**config.mk**
```make
export PLATFORM = asap7
export DESIGN_NAME = uart_transmit_flat
export DESIGN_NICKNAME = d
export VERILOG_FILES = /design/src/rtl/uart_transmit_if.sv /design/src/rtl/uart_transmit.sv /design/src/flat_wrapper.sv
export SDC_FILE = /design/constraint.sdc
export NUM_CORES = 1
export LEC_CHECK = 0
export BUFFER_PORTS_ARGS = -buffer_cell BUFx2_ASAP7_75t_R
export CAP_MARGIN = 20
export CORE_UTILIZATION = 59
export CORNER = BC
export CTS_BUF_LIST = BUFx8_ASAP7_75t_R
export DETAILED_ROUTE_END_ITERATION = 6
export GPL_TIMING_DRIVEN = 1
export PLACE_DENSITY = 0.81
export SLEW_MARGIN = 20
export SYNTH_ARGS = -nofsm -noshare
export SYNTH_HDL_FRONTEND = slang
export SYNTH_SLANG_ARGS = --single-unit
```
**constraint.sdc**
```tcl
# times in ps, capacitances in fF
create_clock -name clk -period 215 [get_ports clk]
set_input_delay 10.75 -clock clk [delete_from_list [all_inputs] [get_ports clk]]
set_output_delay 10.75 -clock clk [all_outputs]
set_load 3 [all_outputs]
```
**src/rtl/uart_transmit_if.sv**
```systemverilog
// Write-side and serial-side signals of the UART transmitter, grouped as one bus.
// The master drives bytes and the baud enable; the slave (transmitter) returns status and TXD.
interface uart_transmit_if #(
    parameter int FIFO_AW = 2
);
    logic [7:0]       data;
    logic             wr_en;
    logic             full;
    logic [FIFO_AW:0] level;
    logic             overrun;
    logic             trans_en;
    logic             txd;
    logic             txd_busy;

    modport master (
        output data, wr_en, trans_en,
        input  full, level, overrun, txd, txd_busy
    );

    modport slave (
        input  data, wr_en, trans_en,
        output full, level, overrun, txd, txd_busy
    );
endinterface

```
**src/rtl/uart_transmit.sv**
```systemverilog
// UART transmitter: byte FIFO feeding an 8N1 serialiser (1 or 2 stop bits).
// Bit timing is driven entirely by the single-cycle baud enable trans_en.
module uart_transmit #(
    parameter int FIFO_AW   = 2,
    parameter int STOP_BITS = 1
) (
    input  logic           clk,
    input  logic           rst,
    uart_transmit_if.slave bus
);
    localparam int DEPTH = 1 << FIFO_AW;
    localparam logic STOP_LAST = (STOP_BITS == 2);

    typedef enum logic [1:0] {IDLE, START, DATA, STOP} state_t;

    state_t              state_reg, state_next;
    logic [7:0]          mem [DEPTH];
    logic [FIFO_AW-1:0]  wr_ptr_reg, rd_ptr_reg;
    logic [FIFO_AW:0]    level_reg;
    logic                overrun_reg;
    logic                txd_reg, txd_next;
    logic [7:0]          shift_reg, shift_next;
    logic [2:0]          bit_cnt_reg, bit_cnt_next;
    logic                stop_cnt_reg, stop_cnt_next;
    logic                fifo_empty, fifo_full;
    logic                push, pop;

    // Full/empty come from the registered level, so a byte written this cycle
    // is never visible to a pop decided on the same edge.
    assign fifo_empty = (level_reg == '0);
    assign fifo_full  = (level_reg == (FIFO_AW+1)'(DEPTH));
    assign push       = bus.wr_en && !fifo_full;

    always_comb begin
        state_next    = state_reg;
        txd_next      = txd_reg;
        shift_next    = shift_reg;
        bit_cnt_next  = bit_cnt_reg;
        stop_cnt_next = stop_cnt_reg;
        pop           = 1'b0;
        if (bus.trans_en) begin
            case (state_reg)
                IDLE: begin
                    if (!fifo_empty) begin
                        pop        = 1'b1;
                        shift_next = mem[rd_ptr_reg];
                        txd_next   = 1'b0;
                        state_next = START;
                    end
                end
                START: begin
                    txd_next     = shift_reg[0];
                    shift_next   = {1'b0, shift_reg[7:1]};
                    bit_cnt_next = 3'd0;
                    state_next   = DATA;
                end
                DATA: begin
                    if (bit_cnt_reg == 3'd7) begin
                        txd_next      = 1'b1;
                        stop_cnt_next = 1'b0;
                        state_next    = STOP;
                    end else begin
                        txd_next     = shift_reg[0];
                        shift_next   = {1'b0, shift_reg[7:1]};
                        bit_cnt_next = bit_cnt_reg + 3'd1;
                    end
                end
                STOP: begin
                    if (stop_cnt_reg == STOP_LAST) begin
                        // Chain straight into the next start bit when data is waiting.
                        if (!fifo_empty) begin
                            pop        = 1'b1;
                            shift_next = mem[rd_ptr_reg];
                            txd_next   = 1'b0;
                            state_next = START;
                        end else begin
                            txd_next   = 1'b1;
                            state_next = IDLE;
                        end
                    end else begin
                        stop_cnt_next = 1'b1;
                    end
                end
                default: state_next = IDLE;
            endcase
        end
    end

    always_ff @(posedge clk or posedge rst) begin
        if (rst) begin
            state_reg    <= IDLE;
            txd_reg      <= 1'b1;
            shift_reg    <= '0;
            bit_cnt_reg  <= '0;
            stop_cnt_reg <= 1'b0;
            wr_ptr_reg   <= '0;
            rd_ptr_reg   <= '0;
            level_reg    <= '0;
            overrun_reg  <= 1'b0;
        end else begin
            state_reg    <= state_next;
            txd_reg      <= txd_next;
            shift_reg    <= shift_next;
            bit_cnt_reg  <= bit_cnt_next;
            stop_cnt_reg <= stop_cnt_next;
            if (push) wr_ptr_reg <= wr_ptr_reg + 1'b1;
            if (pop)  rd_ptr_reg <= rd_ptr_reg + 1'b1;
            case ({push, pop})
                2'b10:   level_reg <= level_reg + 1'b1;
                2'b01:   level_reg <= level_reg - 1'b1;
                default: level_reg <= level_reg;
            endcase
            if (bus.wr_en && fifo_full) overrun_reg <= 1'b1;
        end
    end

    // Storage has no reset; stale entries are unreachable once the pointers clear.
    always_ff @(posedge clk) begin
        if (push) mem[wr_ptr_reg] <= bus.data;
    end

    assign bus.full     = fifo_full;
    assign bus.level    = level_reg;
    assign bus.overrun  = overrun_reg;
    assign bus.txd      = txd_reg;
    assign bus.txd_busy = (state_reg != IDLE) || !fifo_empty;
endmodule

```
**src/flat_wrapper.sv**
```systemverilog
// flat-port wrapper written by rule: the top's interface ports become plain ports
module uart_transmit_flat 
#(
    parameter int FIFO_AW   = 2,
    parameter int STOP_BITS = 1
)
  (clk, rst, bus_data, bus_wr_en, bus_trans_en, bus_full, bus_level, bus_overrun, bus_txd, bus_txd_busy);
  uart_transmit_if #(.FIFO_AW(FIFO_AW)) bus_i ();
  input  logic clk;
  input  logic rst;
  input wire logic [$bits(bus_i.data)-1:0] bus_data;
  input wire logic [$bits(bus_i.wr_en)-1:0] bus_wr_en;
  input wire logic [$bits(bus_i.trans_en)-1:0] bus_trans_en;
  output wire logic [$bits(bus_i.full)-1:0] bus_full;
  output wire logic [$bits(bus_i.level)-1:0] bus_level;
  output wire logic [$bits(bus_i.overrun)-1:0] bus_overrun;
  output wire logic [$bits(bus_i.txd)-1:0] bus_txd;
  output wire logic [$bits(bus_i.txd_busy)-1:0] bus_txd_busy;
  assign bus_i.data = bus_data;
  assign bus_i.wr_en = bus_wr_en;
  assign bus_i.trans_en = bus_trans_en;
  assign bus_full = bus_i.full;
  assign bus_level = bus_i.level;
  assign bus_overrun = bus_i.overrun;
  assign bus_txd = bus_i.txd;
  assign bus_txd_busy = bus_i.txd_busy;
  uart_transmit #(.FIFO_AW(FIFO_AW), .STOP_BITS(STOP_BITS)) u_core (.clk(clk), .rst(rst), .bus(bus_i));
endmodule
```
# ---- Word-level counts from Yosys, hierarchy flattened
# Memories as Yosys holds them, arrays and structs flattened.
# Cells that the tools add are included.
dict set report word_totals {
  mem_bits_rw 32
  memories 1
  wordCells 68
  regBits 23
}
# name words width read_ports rd_ports_with_merged_regs write_ports line_no
set memory_table {}
lappend memory_table {u_core.mem 4 8 1 0 1 uart_transmit.sv:17} ;# logic [7:0] mem [DEPTH];
dict set report op_classes {
  eq_ne 11
  addsub 5
  n_reduce_logical 16
  mux 26
}
# cell n
set op_table {}
lappend op_table {{one-hot mux 8 bit (4 select lines)} 1}
lappend op_table {{2-to-1 mux 8 bit} 3}
lappend op_table {{2-to-1 mux 1 bit} 12}
lappend op_table {{one-hot mux 3 bit (2 select lines)} 2}
lappend op_table {{AND reduction 3 bit} 4}
lappend op_table {{one-hot mux 2 bit (4 select lines)} 1}
lappend op_table {{nonzero test 2 bit} 4}
lappend op_table {{adder 3 x 1 -> 3 bit (second input constant)} 2}
lappend op_table {{== test 2 bit (second input constant)} 3}
lappend op_table {{== test 3 bit (second input constant)} 2}
lappend op_table {{2-to-1 mux 2 bit} 3}
lappend op_table {{inequality test 2 bit (second input constant)} 3}
lappend op_table {{adder 2 x 1 -> 2 bit (second input constant)} 2}
lappend op_table {{== test 2 x 1 -> 1 bit (second input constant)} 2}
lappend op_table {{one-hot mux 1 bit (2 select lines)} 2}
lappend op_table {{one-hot mux 1 bit (4 select lines)} 1}
lappend op_table {{AND reduction 4 bit} 1}
lappend op_table {{logical NOT 3 bit} 1}
lappend op_table {{2-to-1 mux 3 bit} 1}
lappend op_table {{subtractor 3 x 1 -> 3 bit (second input constant)} 1}
lappend op_table {{logical AND 1 bit} 2}
lappend op_table {{logical NOT 1 bit} 2}
lappend op_table {{logical NOT 2 bit} 1}
lappend op_table {{inequality test 2 x 1 -> 1 bit (second input constant)} 1}
lappend op_table {{logical OR 1 bit} 1}

# ---- Depth between registers and ports, before layout
# Gate-level depths: netlist of the first run.
dict set report depth {
  depth_word 7
  depth_mapped 7
}

# ---- Worst setup path after synthesis of the first run
# Ideal clock, no wire load.
dict set report synth_path {
  kind {reg2reg}
  from {register u_core.level_reg[1], in the netlist u_core.bus.level[1]}
  to {memory u_core.mem[0][1]}
  path_buffers 2
  arrival_time_ps 163.5
  synth_period_minus_slack_ps 178.6
  stages_incl_launch_ff 7
  setup_slack_ps 36.4
  setup_ps 15.1
  cell_sequence {DFFASRHQNx1 > NAND2x2 > OA211x2 > BUFx4f > BUFx4f > AND3x1 > AO21x2}
}
dict set report synth_between {
  elab_chain_len 5
}
# element line_no
set synth_rtl {}
lappend synth_rtl {{from (decl)} uart_transmit.sv:19} ;# logic [FIFO_AW:0] level_reg;
lappend synth_rtl {{from (signal assigned)} uart_transmit.sv:109} ;# 2'b10: level_reg <= level_reg + 1'b1;
lappend synth_rtl {{from (signal assigned)} uart_transmit.sv:110} ;# 2'b01: level_reg <= level_reg - 1'b1;
lappend synth_rtl {{from (signal assigned)} uart_transmit.sv:111} ;# default: level_reg <= level_reg;
lappend synth_rtl {{== test 3 bit} uart_transmit.sv:31} ;# assign fifo_full = (level_reg == (FIFO_AW+1)'(DEPTH));
lappend synth_rtl {{logical NOT 1 bit} uart_transmit.sv:32} ;# assign push = bus.wr_en && !fifo_full;
lappend synth_rtl {{logical AND 1 bit} uart_transmit.sv:32}
lappend synth_rtl {{2-to-1 mux 1 bit} uart_transmit.sv:119} ;# if (push) mem[wr_ptr_reg] <= bus.data;
lappend synth_rtl {{2-to-1 mux 1 bit (not written as such)} uart_transmit.sv:119}
lappend synth_rtl {{to (decl)} uart_transmit.sv:17}
# No other way between the ends.

# ---- Worst setup path in the final report of the first run
dict set report layout_path {
  from {register u_core.level_reg[0], in the netlist u_core.bus.level[0]}
  to {memory u_core.mem[0][4]}
}
# The elaborated chain is that of the path after synthesis.

==> reports/results.tsv, run 1 <==
stage	metric	value	unit
yosys	warnings from Yosys	1	
clock_tree	CTS tree	built	
worst_setup_path	critical path class	reg2reg	
clock_tree	Max Root-Sink Buffers	2	
clock_tree	Max H-tree Level	2	
floorplan	Die Span X	10.3	µm
timing	worst clock skew	2.59	ps
clock_tree	CTS buffer count	5	
timing	f_max	5130	MHz
yosys	synthesized instance count	311	
detailed_routing	Avg WL per Cell	1.72	µm
layout	Layout fillers	348	
clock_tree	Clock Latency Late Sink	38	ps
grt	number of global-route vias before repair	2529	
yosys	Synth area leader	DFFHQNx1	
pwr	Leakage	23.2	nW
job	MaxCap Viol Count	0	
timing	fin crit period	195	ps
yosys	Async S/R FF share, synth	40.7	%
worst_setup_path	r2r setup slk	20	ps
detailed_routing	Antenna Violating Nets Remaining	0	
grt	largest net degree at the start of global routing	33	
floorplan	Initial Util	60.8	%
layout	# diodes	0	
pwr	Tot Pwr	2.20	mW
floorplan	num ports	19	
yosys	post-synthesis sequential area ratio	43.7	%
yosys	number of synthesized register bits	54	
yosys	commonest register cell after synthesis	DFFHQNx1	
clock_tree	clk slew on worst S/H paths	15	ps
detailed_routing	DRT Wirelength	707	µm
yosys	synthesized area	40.4	µm²
placement	GP Congestion	0.533	
timing	Slew headroom	77.7	%
worst_setup_path	CP Launch Type	flop	
worst_setup_path	Worst setup EP type	flop	
layout	# nets final	363	
grt	total grt overflow	0	
timing	Final Slew Violations	0	
floorplan	Die Y	10.3	µm
timing	final setup vio count	0	
grt	first-pass GRT wire length	1.15	mm
timing	Fin Setup TNS	0	ps
floorplan	row count	30	
worst_setup_path	R2R depth	4	
placement	IO Port Bufs	18	
detailed_routing	DR vias/cell	6.79	
worst_setup_path	critical-path maximum fanout	18	
layout	max reg flops	32	
timing	final hold vios	0	
detailed_routing	Vias	2799	
status	outcome	completed	
hold_path	hold depth	3	
floorplan	Die Area	106	µm²
placement	half-perimeter wire length after placement	516	µm
grt	total track usage	8.22	%
yosys	top cells by area, synth	DFFHQNx1, DFFASRHQNx1, AO21x1	
yosys	count leader, synth	INVx1	
floorplan	core area	66.5	µm²
layout	Layout area overhead	10.6	%
yosys	Synth top area share	23.1	%
detailed_routing	DRC	0	
timing	Worst-Margin Slew	71.3	ps
worst_setup_path	Worst Path Arrival	229	ps
yosys	Synth cell types	30	
detailed_routing	first-pass detailed-route iteration total	4	
pwr	Cell Pwr Density	49200	mW/mm²
yosys	top cells by count, synth	INVx1, DFFHQNx1, AO21x1, AND3x1, NAND2x1	
worst_setup_path	Required @ worst endpoint	249	ps
clock_tree	Num Clock Sinks	54	
timing	RSZ-0062 raised after global routing	false	
pwr	Max VDD drop	11500	µV
hold_path	HP Class	in2reg	
detailed_routing	1st-iter DRT viols	119	
timing	Hold Slack	0.853	ps
layout	fraction of layout instances using a drive strength above 1	25.0	%
timing	Period Utilization, post-route	90.7	%
clock_tree	root buffer cell	BUFx8	
yosys	post-synthesis average cell area	0.130	µm²
clock_tree	post_cts resized	0	
-- power by group --
group | internal [mW] | total (mW) | leakage, nW | switching (mW)
registers | 0.691 | 0.806 | 7.47 | 0.115
clock network | 0.109 | 0.225 | 0.810 | 0.116
logic | 0.570 | 1.17 | 14.9 | 0.597
-- layout by cell type, fill, tap and decap left out --
| cell type | n |
|---|---|
| BUFx8 | 5 |
| OR3x1 | 12 |
| AND5x1 | 2 |
| DFFASRHQNx1 | 22 |
| XOR2x2 | 1 |
| AND3x1 | 26 |
| AND2x2 | 3 |
| NOR2x1 | 3 |
| AOI21x1 | 1 |
| AO32x1 | 7 |
| INVx1 | 57 |
| TIEHIx1 | 22 |
| OA31x2 | 1 |
| BUFx3 | 8 |
| AO21x2 | 6 |
| NAND2x1 | 24 |
| BUFx2 | 25 |
| OA211x2 | 20 |
| OR4x1 | 14 |
| XNOR2x2 | 7 |
| NAND2x2 | 1 |
| DFFHQNx1 | 32 |
| OA21x2 | 10 |
| OAI21x1 | 8 |
| AO22x1 | 1 |
| AO21x1 | 31 |
| NOR2x2 | 1 |
| OAI22x1 | 1 |
| AOI211x1 | 1 |
-- timing repair --
item	CTS	global route
setup buffers	0	0
hold buffers	6	1
hold endpoints to repair	14	1
-- cell families (layout without fill, tap and decap cells) --
| family | Yosys count | count (layout) | share of synthesized area (%) |
|---|---|---|---|
| AO/OA/AOI/OAI | 87 | 87 | 22.8 |
| XOR/XNOR | 8 | 8 | 3.18 |
| buffers and inverters | 75 | 95 | 10.6 |
| flip-flops | 54 | 54 | 43.7 |
| other | 1 | 22 | 0.108 |
| AND/OR/NAND/NOR | 86 | 86 | 19.6 |
-- stage by stage --
step | instances | setup slack (ps) | cell area, µm² | util [%]
detailed placement | 397 | 19.0 | 43.2 | 64.9
global route | 412 | 15.1 | 44.7 | 67.2
finish | 412 | 19.9 | 44.7 | 67.2
global placement | 397 | 23.2 | 43.2 | 64.9
CTS | 411 | 23.1 | 44.6 | 67.1
floorplan | 332 | 36.4 | 41.3 | -
-- per-layer routing --
layer,vias to the layer above,routed length [µm],track usage (%)
M1,1111,-,-
M2,1524,269,18.7
M3,146,357,16.8
M4,18,61,1.98
M5,0,18,2.38
M6,0,0,0
M7,-,0,0
-- worst paths after layout --
path | from | to
setup / recovery | u_core.bus.level[0] | u_core.mem[0][4]
hold / removal | bus_data[3] | u_core.mem[1][3]
setup reg to reg | u_core.bus.level[0] | u_core.mem[0][4]
hold reg to reg | u_core.bus.txd | u_core.bus.txd
max in group asynchronous | rst | u_core.shift_reg[3]
min in group asynchronous | rst | u_core.bus.overrun
-- worst max-delay path, cell delays in order, from the launching register on --
cell and delay (ps):
DFFASRHQNx1 64, NAND2x2 26, OA211x2 44, NAND2x1 28
AO21x2 24
-- layout make-up --
class,count,area (µm²),share of cell area (%)
Clock buffer,5,0.875,1.96
Clock inverter,3,0.131,0.294
Inverter,54,2.36,5.29
Multi-Input combinational cell,181,18.4,41.2
Sequential cell,54,17.7,39.6
Tap cell,60,1.75,3.92
Tie cell,22,0.962,2.15
Timing Repair Buffer,33,2.52,5.65
Power figures use the tool's default switching activity.
==> inputs of run 2 (changes only) <==
--- a/config.mk
+++ b/config.mk
@@ -11,9 +11,10 @@
 export CORNER = BC
 export CTS_BUF_LIST = BUFx8_ASAP7_75t_R
 export DETAILED_ROUTE_END_ITERATION = 6
-export GPL_TIMING_DRIVEN = 1
+export GPL_TIMING_DRIVEN = 0
 export PLACE_DENSITY = 0.81
 export SLEW_MARGIN = 20
 export SYNTH_ARGS = -nofsm -noshare
 export SYNTH_HDL_FRONTEND = slang
 export SYNTH_SLANG_ARGS = --single-unit
+export TNS_END_PERCENT = 50
==> reports/results.tsv, run 2 (synthesized netlist as in run 1, its figures left out) <==
stage	metric	value	unit	change
status	outcome	completed		
layout	commonest non-fill, non-tap cell in the layout	INVx1		
worst_setup_path	Worst Path Arrival	218	ps	-11 ps
layout	# nets final	378		+4.1%
worst_setup_path	Worst setup EP type	flop		
placement	placed cells	409		+3.0%
layout	max reg flops	32		unchanged
timing	Slew headroom	56.0	%	-22 points
worst_setup_path	worst path cell trace	NAND2x2 -> OA211x2 -> BUFx3 -> AND2x2 -> OA21x2		
detailed_routing	1st-iter DRT viols	52		-56%
worst_setup_path	buffer and inverter count on the worst path	1		+1
detailed_routing	Antenna Violating Nets Remaining	0		unchanged
grt	first-pass GRT wire length	1.16	mm	+0.70%
layout	Layout fillers	340		-2.3%
grt	total grt overflow	0		unchanged
floorplan	core area	66.5	µm²	unchanged
timing	f_max	5330	MHz	+4.1%
timing	RSZ-0062 raised after global routing	false		
worst_setup_path	r2r setup slk	27	ps	+8 ps
timing	worst clock skew	3.32	ps	+0.733 ps
placement	setup slack at placement	26.4	ps	+7.40 ps
worst_setup_path	critical path class	reg2reg		
layout	post-route cell area	46.1	µm²	+3.2%
worst_setup_path	critical-path maximum fanout	10		-8
clock_tree	Max Root-Sink Buffers	2		unchanged
detailed_routing	DR vias/cell	6.89		+1.5%
clock_tree	Clock Latency Late Sink	38	ps	about the same
grt	largest net degree at the start of global routing	23		-30%
timing	Worst-Margin Slew	141	ps	+69.6 ps
worst_setup_path	RR Endpoint	u_core.mem[3][2]		
placement	GP Congestion	0.552		+3.5%
timing	fin crit period	188	ps	-7.60 ps
floorplan	Initial Util	60.8	%	unchanged
detailed_routing	first-pass detailed-route iteration total	3		-1
floorplan	num ports	19		unchanged
timing	final hold vios	0		unchanged
floorplan	Die Y	10.3	µm	unchanged
clock_tree	CTS buffer count	5		unchanged
detailed_routing	DRT Wirelength	708	µm	+0.14%
layout	Layout area overhead	14.1	%	
floorplan	row count	30		unchanged
clock_tree	clk slew on worst S/H paths	15	ps	about the same
pwr	Leakage	24.2	nW	+4.5%
worst_setup_path	CP Depth	5		+1
grt	total track usage	8.25	%	+0.030 points
detailed_routing	Vias	2944		+5.2%
timing	final setup vio count	0		unchanged
worst_setup_path	CP Launch Type	flop		
worst_setup_path	Required @ worst endpoint	246	ps	-3 ps
placement	placed inst area	44.3	µm²	+2.7%
placement	IO Port Bufs	17		-1
clock_tree	Num Clock Sinks	54		unchanged
timing	worst setup margin	27.5	ps	+7.60 ps
layout	# diodes	0		unchanged
pwr	Max VDD drop	10200	µV	-11%
clock_tree	Max H-tree Level	2		unchanged
timing	Fin Setup TNS	0	ps	unchanged
worst_setup_path	CP startpoint	u_core.bus.level[1]		
clock_tree	root buffer cell	BUFx8		
pwr	Cell Pwr Density	49500	mW/mm²	+0.60%
layout	most frequent cells in the layout	INVx1, BUFx2, DFFHQNx1, AO21x1, AND3x1		
grt	number of global-route vias before repair	2544		+0.59%
timing	Final Slew Violations	0		unchanged
job	MaxCap Viol Count	0		unchanged
worst_setup_path	R2R depth	5		+1
worst_setup_path	Largest stage delay, worst path	61	ps	-3 ps
detailed_routing	Avg WL per Cell	1.66	µm	-3.4%
floorplan	Die Area	106	µm²	unchanged
clock_tree	CTS tree	built		
worst_setup_path	r2r startpoint	u_core.bus.level[1]		
clock_tree	post_cts resized	0		unchanged
worst_setup_path	Critical Path Sink	u_core.mem[3][2]		
placement	half-perimeter wire length after placement	512	µm	-0.81%
layout	fraction of layout instances using a drive strength above 1	28.6	%	+3.6 points
worst_setup_path	critical path's top delay family	flip-flops		
worst_setup_path	CP max-delay cell	DFFASRHQNx1		
detailed_routing	DRC	0		unchanged
timing	Period Utilization, post-route	87.2	%	-3.5 points
layout	Non-Filler Instances	427		+3.6%
floorplan	Die Span X	10.3	µm	unchanged
hold_path	HP Class	in2async		
run 2: what timing repair did:
action,4_1_cts,5_1_grt
setup endpoints to repair,0,0
endpoints found under the hold margin,19,0
hold buffers,10,0
setup buffers,0,0
run 2: worst min path at each step:
| stage | start | to | depth (start not counted) |
|---|---|---|---|
| floorplan | bus_wr_en | u_core.bus.overrun | 1 |
| global placement | bus_wr_en | u_core.bus.overrun | 2 |
| detailed placement | bus_wr_en | u_core.bus.overrun | 2 |
| CTS | bus_wr_en | u_core.bus.overrun | 3 |
| global route | bus_wr_en | u_core.bus.overrun | 3 |
| finish | rst | u_core.bus.overrun | 2 |
run 2: per-layer routing:
layer / global-route usage (%) / vias up / wire (µm)
M4: 1.91 / 27 / 82
M2: 20.2 / 1565 / 271
M6: 0 / 0 / 0
M5: 2.30 / 0 / 20
M7: 0 / - / 0
M3: 15.9 / 211 / 334
M1: - / 1141 / -
run 2: layout make-up:
| class | instances | area, µm² | share of cell area [%] |
|---|---|---|---|
| Multi-Input combinational cell | 181 | 18.4 | 39.9 |
| Sequential cell | 54 | 17.7 | 38.3 |
| Inverter | 54 | 2.36 | 5.12 |
| Timing Repair Buffer | 27 | 1.97 | 4.27 |
| Buffer | 21 | 1.92 | 4.18 |
| Tap cell | 60 | 1.75 | 3.80 |
| Tie cell | 22 | 0.962 | 2.09 |
| Clock buffer | 5 | 0.875 | 1.90 |
| Clock inverter | 3 | 0.175 | 0.380 |
run 2: where the power goes:
| group | switching [mW] | internal (mW) | leakage [nW] |
|---|---|---|---|
| Combinational | 0.628 | 0.626 | 15.9 |
| Clock | 0.124 | 0.111 | 0.859 |
| Sequential | 0.101 | 0.691 | 7.47 |
run 2: through the flow:
step	utilization (%)	hold WS (ps)	power, mW
final	69.3	5.02	2.28
after global routing	69.3	5.96	2.35
after CTS	69.3	5.22	2.28
after detailed placement	66.6	34.4	2.04
after global placement	66.6	34.1	2.03
after floorplan	-	13.7	1.90
